$ cat src/rtl/miner_pkg.sv
// Shared types and widths for the nonce sweep / SHA front end.
package miner_pkg;

    localparam int NONCE_W  = 32;
    localparam int MSG_W    = 440;
    localparam int HASH_W   = 256;
    localparam int PREFIX_W = MSG_W - NONCE_W;

    typedef logic [NONCE_W-1:0] nonce_t;
    typedef logic [HASH_W-1:0]  hash_t;

    typedef enum logic [1:0] {
        IDLE,
        LAUNCH,
        WAIT,
        CHECK
    } sweep_state_t;

endpackage

$ cat src/rtl/hash_target_compare.sv
// Unsigned strict less-than between a hash and a target; a zero target never hits.
module hash_target_compare
    import miner_pkg::*;
(
    input  logic [HASH_W-1:0] a,
    input  logic [HASH_W-1:0] b,
    output logic              lt
);

    assign lt = (a < b);

endmodule

$ cat src/rtl/nonce_sweep_controller.sv
// Sweeps a nonce over an inclusive (wrapping) range, launching one SHA job per
// nonce and stopping on a hit, range end, watchdog expiry or abort.
module nonce_sweep_controller
    import miner_pkg::*;
#(
    parameter int TIMEOUT = 1024
) (
    input  logic                clk,
    input  logic                n_rst,
    input  logic                start,
    input  logic                abort,
    input  logic [PREFIX_W-1:0] header_prefix,
    input  logic [NONCE_W-1:0]  nonce_start,
    input  logic [NONCE_W-1:0]  nonce_end,
    input  logic [HASH_W-1:0]   target,
    output logic [MSG_W-1:0]    sha_msg,
    output logic                sha_begin,
    input  logic                sha_done,
    input  logic [HASH_W-1:0]   sha_hash,
    output logic                busy,
    output logic                found,
    output logic                exhausted,
    output logic                timeout_err,
    output logic [NONCE_W-1:0]  result_nonce,
    output logic [HASH_W-1:0]   result_hash,
    output logic [31:0]         attempts
);

    localparam int              WD_W    = $clog2(TIMEOUT + 1);
    localparam logic [WD_W-1:0] WD_LAST = WD_W'(TIMEOUT - 1);

    sweep_state_t        r_state;
    sweep_state_t        w_next;

    logic [PREFIX_W-1:0] r_prefix;
    nonce_t              r_nonce;
    nonce_t              r_nonce_end;
    hash_t               r_target;
    nonce_t              r_result_nonce;
    hash_t               r_result_hash;
    logic [WD_W-1:0]     r_wdog;
    logic                r_found;
    logic                r_exhausted;
    logic                r_timeout;
    logic [31:0]         r_attempts;

    logic                w_capture;
    logic                w_launch;
    logic                w_wd_run;
    logic                w_take;
    logic                w_timeout;
    logic                w_check;
    logic                w_hit;
    logic                w_last_nonce;

    hash_target_compare u_cmp (
        .a  (r_result_hash),
        .b  (r_target),
        .lt (w_hit)
    );

    assign w_last_nonce = (r_nonce == r_nonce_end);

    // State register.
    always_ff @(posedge clk or posedge n_rst) begin
        if (n_rst) begin
            r_state <= IDLE;
        end else begin
            r_state <= w_next;
        end
    end

    // Next-state decode and per-state strobes; abort overrides everything.
    always_comb begin
        w_next    = r_state;
        w_capture = 1'b0;
        w_launch  = 1'b0;
        w_wd_run  = 1'b0;
        w_take    = 1'b0;
        w_timeout = 1'b0;
        w_check   = 1'b0;
        case (r_state)
            IDLE: begin
                if (start && !abort) begin
                    w_capture = 1'b1;
                    w_next    = LAUNCH;
                end
            end
            LAUNCH: begin
                if (abort) begin
                    w_next = IDLE;
                end else begin
                    w_launch = 1'b1;
                    w_next   = WAIT;
                end
            end
            WAIT: begin
                if (abort) begin
                    w_next = IDLE;
                end else if (sha_done) begin
                    w_take = 1'b1;
                    w_next = CHECK;
                end else if (r_wdog == WD_LAST) begin
                    w_timeout = 1'b1;
                    w_next    = IDLE;
                end else begin
                    w_wd_run = 1'b1;
                end
            end
            CHECK: begin
                if (abort) begin
                    w_next = IDLE;
                end else begin
                    w_check = 1'b1;
                    if (w_hit || w_last_nonce) begin
                        w_next = IDLE;
                    end else begin
                        w_next = LAUNCH;
                    end
                end
            end
            default: w_next = IDLE;
        endcase
    end

    // Sweep context, watchdog, results and sticky status flags.
    always_ff @(posedge clk or posedge n_rst) begin
        if (n_rst) begin
            r_prefix       <= '0;
            r_nonce        <= '0;
            r_nonce_end    <= '0;
            r_target       <= '0;
            r_result_nonce <= '0;
            r_result_hash  <= '0;
            r_wdog         <= '0;
            r_found        <= 1'b0;
            r_exhausted    <= 1'b0;
            r_timeout      <= 1'b0;
            r_attempts     <= '0;
        end else begin
            if (w_capture) begin
                r_prefix    <= header_prefix;
                r_nonce     <= nonce_start;
                r_nonce_end <= nonce_end;
                r_target    <= target;
                r_found     <= 1'b0;
                r_exhausted <= 1'b0;
                r_timeout   <= 1'b0;
                r_attempts  <= '0;
            end
            if (w_launch) begin
                r_wdog <= '0;
            end else if (w_wd_run) begin
                r_wdog <= r_wdog + 1'b1;
            end
            if (w_take) begin
                r_result_hash  <= sha_hash;
                r_result_nonce <= r_nonce;
            end
            if (w_timeout) begin
                r_timeout <= 1'b1;
            end
            if (w_check) begin
                if (r_attempts != 32'hFFFF_FFFF) begin
                    r_attempts <= r_attempts + 32'd1;
                end
                if (w_hit) begin
                    r_found <= 1'b1;
                end else if (w_last_nonce) begin
                    r_exhausted <= 1'b1;
                end else begin
                    r_nonce <= r_nonce + 1'b1;
                end
            end
        end
    end

    assign sha_msg      = {r_prefix, r_nonce};
    assign sha_begin    = w_launch;
    assign busy         = (r_state != IDLE);
    assign found        = r_found;
    assign exhausted    = r_exhausted;
    assign timeout_err  = r_timeout;
    assign result_nonce = r_result_nonce;
    assign result_hash  = r_result_hash;
    assign attempts     = r_attempts;

endmodule

$ cat config.mk
export PLATFORM = asap7
export DESIGN_NAME = nonce_sweep_controller
export DESIGN_NICKNAME = d
export VERILOG_FILES = /design/src/rtl/miner_pkg.sv /design/src/rtl/hash_target_compare.sv /design/src/rtl/nonce_sweep_controller.sv
export SDC_FILE = /design/constraint.sdc
export NUM_CORES = 2
export LEC_CHECK = 0
export BUFFER_PORTS_ARGS = -buffer_cell BUFx2_ASAP7_75t_R
export CAP_MARGIN = 20
export CORE_AREA = 1 1 58.1 58.3
export CORNER = WC
export CTS_CLUSTER_SIZE = 10
export DETAILED_ROUTE_END_ITERATION = 10
export DIE_AREA = 0 0 59.1 59.3
export GPL_TIMING_DRIVEN = 0
export PLACE_DENSITY = 0.45
export SYNTH_ARGS = -nofsm -noshare
export SYNTH_HDL_FRONTEND = slang
export SYNTH_SLANG_ARGS = --single-unit
$ cat constraint.sdc
# times in ps, capacitances in fF
create_clock -name clk -period 9570 [get_ports clk]
set_clock_uncertainty 20 [all_clocks]
set_input_delay 2871 -clock clk [delete_from_list [all_inputs] [get_ports clk]]
set_output_delay 2871 -clock clk [all_outputs]
set_load 1 [all_outputs]
==> out/qor_table.md <==
| Metric | Value | Unit |
|:---|:---|:---|
| Run status | finished clean | - |
| Largest cells by area after synthesis | DFFASRHQNx1 53%, OA21x2 14%, OR2x2 8.6% | - |
| Share of power burned in the clock network | 27.9 | % |
| Peak supply drop | 0.200 | mV |
| Remaining number of nets flagged by the antenna check after routing | 0 | - |
| Pin count of the biggest net entering global routing | 39 | - |
| FF+latch count, synth | 1,064 | - |
| Number of H-tree branching levels | 3 | - |
| Top post-synthesis cells by count | 1,064 x DFFASRHQNx1, 1,020 x OA21x2, 830 x INVx1, 750 x OR2x2, 311 x NAND2x1 | - |
| Number of nets in the finished design | 9,082 | - |
| Proportion of synthesized chip area in sequential cells | 52.6 | % |
| Combinational share of power | 38.5 | % |
| HPWL after DPL | 29,800 | um |
| Final Hold Fails | 0 | - |
| Clock slew seen by the registers of the worst setup and hold paths | 17 | ps |
| Detailed-route DRC error count | 0 | - |
| Yosys warnings | 1 | - |
| Synth Cell Area | 766 | um^2 |
| Max-Cap Viols | 0 | - |
| Number of CTS-inserted buffers | 120 | - |
| Total Neg Setup Slack | 0 | ps |
| Share of total power in sequential cells | 33.6 | % |
| Global-route wire length before repair | 46,100 | um |
| Area growth from synthesis to layout | 33.6 | % |
| Die width | 59.1 | um |
| GRT overflow | 0 | - |
| Max-Slew Margin vs Limit | 48.5 | % |
| Non-filler instance count after layout | 8,732 | - |
| Latest clock arrival within the worst-skew pair | 180 | ps |
| Total inserted antenna cells | 0 | - |
| Top FF cell, synth | DFFASRHQNx1 | - |
| GRT Overall Usage | 11.6 | % |
| Data arrival at the endpoint of the critical path | 3077 | ps |
| Share of synthesized flip-flops with an asynchronous set or reset | 100 | % |
| Critical Path Source Type | input pin | - |
| Chip Height | 59.3 | um |
| Root Buffer | BUFx16f | - |
| Worst hold slack | 76.2 | ps |
| Unrepaired setup endpoints after global routing | no | - |
| Clock Sinks | 1,064 | - |
| Internal power consumption | 0.348 | mW |
| # rows | 211 | - |
| Synth area leader | DFFASRHQNx1 | - |
| Number of resized instances in the post-cts repair step | 0 | - |
| Average via count per standard cell | 7.21 | - |
| CTS tree | done | - |
| Measured slew at the worst slew-check pin | 165 | ps |
| Maximum clock rate | 168 | MHz |
| Power Density | 501 | nW/um^2 |
| Proportion of netlist area held by the largest area contributor | 52.6 | % |
| Final count of pins violating max slew | 0 | - |
| Via count of the first global-routing pass | 55,700 | - |
| Final setup vio count | 0 | - |
| Most frequent cell after synthesis | DFFASRHQNx1 | - |
| Hold buffer count at CTS | 0 | - |
| Syn Area/Cell | 0.150 | um^2 |
| Max clock buf depth | 4 | - |
| Drt total wl | 35,300 | um |
| Count of fill cells added during filler insertion | 15,600 | - |
| Time the worst path needs with I/O delays and setup | 5968 | ps |
| Final Util | 31.5 | % |
| Synthesized instance count | 5,121 | - |
| Quantity of I/O buffers inserted on ports | 1,753 | - |
| Post-CTS setup buffer count | 0 | - |
| Initial DRC Count | 1,102 | - |
| Static Leak | 10,500 | nW |
| Class of the tightest hold or removal check | flop to flop | - |
| Area of the core | 3250 | um^2 |
| Total via count in the routed design | 62,900 | - |
| Switching power of the nets | 0.155 | mW |
| Post-detailed-placement cell area | 970 | um^2 |
| Placer congestion estimate | 0.628 | - |
| Initial standard-cell utilization of the core | 23.6 | % |
| Overall die area | 3500 | um^2 |
| Wirelength per Cell | 4.04 | um |
| Cell Count Post-Placement | 8,606 | - |
| I/O Pins | 1,754 | - |
| WS Path Type | input pin to output port | - |
| Distinct cell type count after synthesis | 39 | - |
| Number of optimization iterations in the first detailed-route pass | 4 | - |
| Final instance area | 1020 | um^2 |
| CP Max Fanout | 10 | - |
| Switching power as a share of total power | 30.2 | % |
| CP Data Required Time | 6679 | ps |
| Share of the cycle needed by the critical path after routing | 62.4 | % |
| Element type at the critical path end | output port | - |
| Fraction of final layout cells sized beyond drive strength 1 | 53.6 | % |
flip-flops by register name, summed over array words and instances (netlist names):
register      count
r_prefix        408
result_nonce     32
timeout_err       1
r_state           2
result_hash     256
attempts         32
exhausted         1
r_nonce_end      32
r_target        256
r_nonce          32
r_wdog           11
found             1
path summary, 6_finish.rpt:
check / from / end / slack, ps / depth (start not counted)
worst max register to register: r_nonce[3] / r_nonce[31] / 8541 / 12
worst min-delay path: attempts[31] / attempts[31] / 76 / 1
min in group asynchronous: n_rst / r_prefix[55] / 2690 / 2
max in group asynchronous: n_rst / r_prefix[407] / 6319 / 10
worst min register to register: attempts[31] / attempts[31] / 76 / 1
worst max-delay path: abort / sha_begin / 3602 / 5
logic make-up after synthesis:
kind of cell | share of synthesized area [%]
compound gates | 20.9
simple gates | 15.4
buf+inv | 7.24
flops | 52.6
xor+xnor | 3.54
fa+ha+maj | 0.377
other cells | 0.00571
critical path, cell delays in order:
cell,delay (ps)
BUFx2,34
OR3x1,60
BUFx2,55
INVx1,19
BUFx2,34
routing by layer:
| metal | wire length [um] | global-route usage (%) | vias to the layer above |
|---|---|---|---|
| M1 | - | - | 21300 |
| M3 | 15200 | 21.3 | 4403 |
| M6 | 6 | 0.0193 | 4 |
| M4 | 5160 | 7.67 | 1253 |
| M7 | 0 | 0 | - |
| M2 | 11900 | 22.8 | 35900 |
| M5 | 3000 | 5.76 | 20 |
stage by stage:
step | setup WS (ps) | power [mW]
floorplan | 1420 | 0.309
global placement | -723 | 0.383
detailed placement | 3599 | 0.373
CTS | 3599 | 0.517
global route | 3593 | 0.531
finish | 3602 | 0.513
layout by cell type, fill, tap and decap left out, drive strengths merged, types with 5 or more instances in the layout:
master     count
BUF         2172
DFFASRHQN   1064
TIEHI       1064
OA21        1020
INV          830
OR2          750
NAND2        311
XNOR2        157
OA211        107
AO22          71
AO21          66
AND2          48
AND4          46
OR3           46
AOI22         46
AO221         41
AND3          41
NOR2          29
OA22          27
MAJ           22
OR4           21
AND5          15
XOR2          12
OAI21         12
AOI21         11
AO32          11
OAI22         10
AO222         10
AO211          8
AOI211         6
NAND3          5
power by group through the flow:
stage | logic (mW) | clock network [mW] | registers (mW)
5_1_grt | 0.208 | 0.149 | 0.174
4_1_cts | 0.200 | 0.145 | 0.172
3_3_place_gp | 0.197 | 0 | 0.187
3_5_place_dp | 0.199 | 0 | 0.174
2_1_floorplan | 0.130 | 0 | 0.179
6_report | 0.198 | 0.143 | 0.172
final cells by class:
class	instances	area (um^2)	share of cell area [%]
inverter	830	36.3	3.55
clock inverter	3	1.37	0.134
clock buffer	123	52.3	5.11
buffer	262	19.1	1.87
sequential	1064	403	39.4
tie	1064	46.5	4.55
multi-input combinational	2964	307	30.0
timing repair buffer	1787	139	13.5
tap	635	18.5	1.81
No activity file was read; power rests on OpenSTA's default activity.
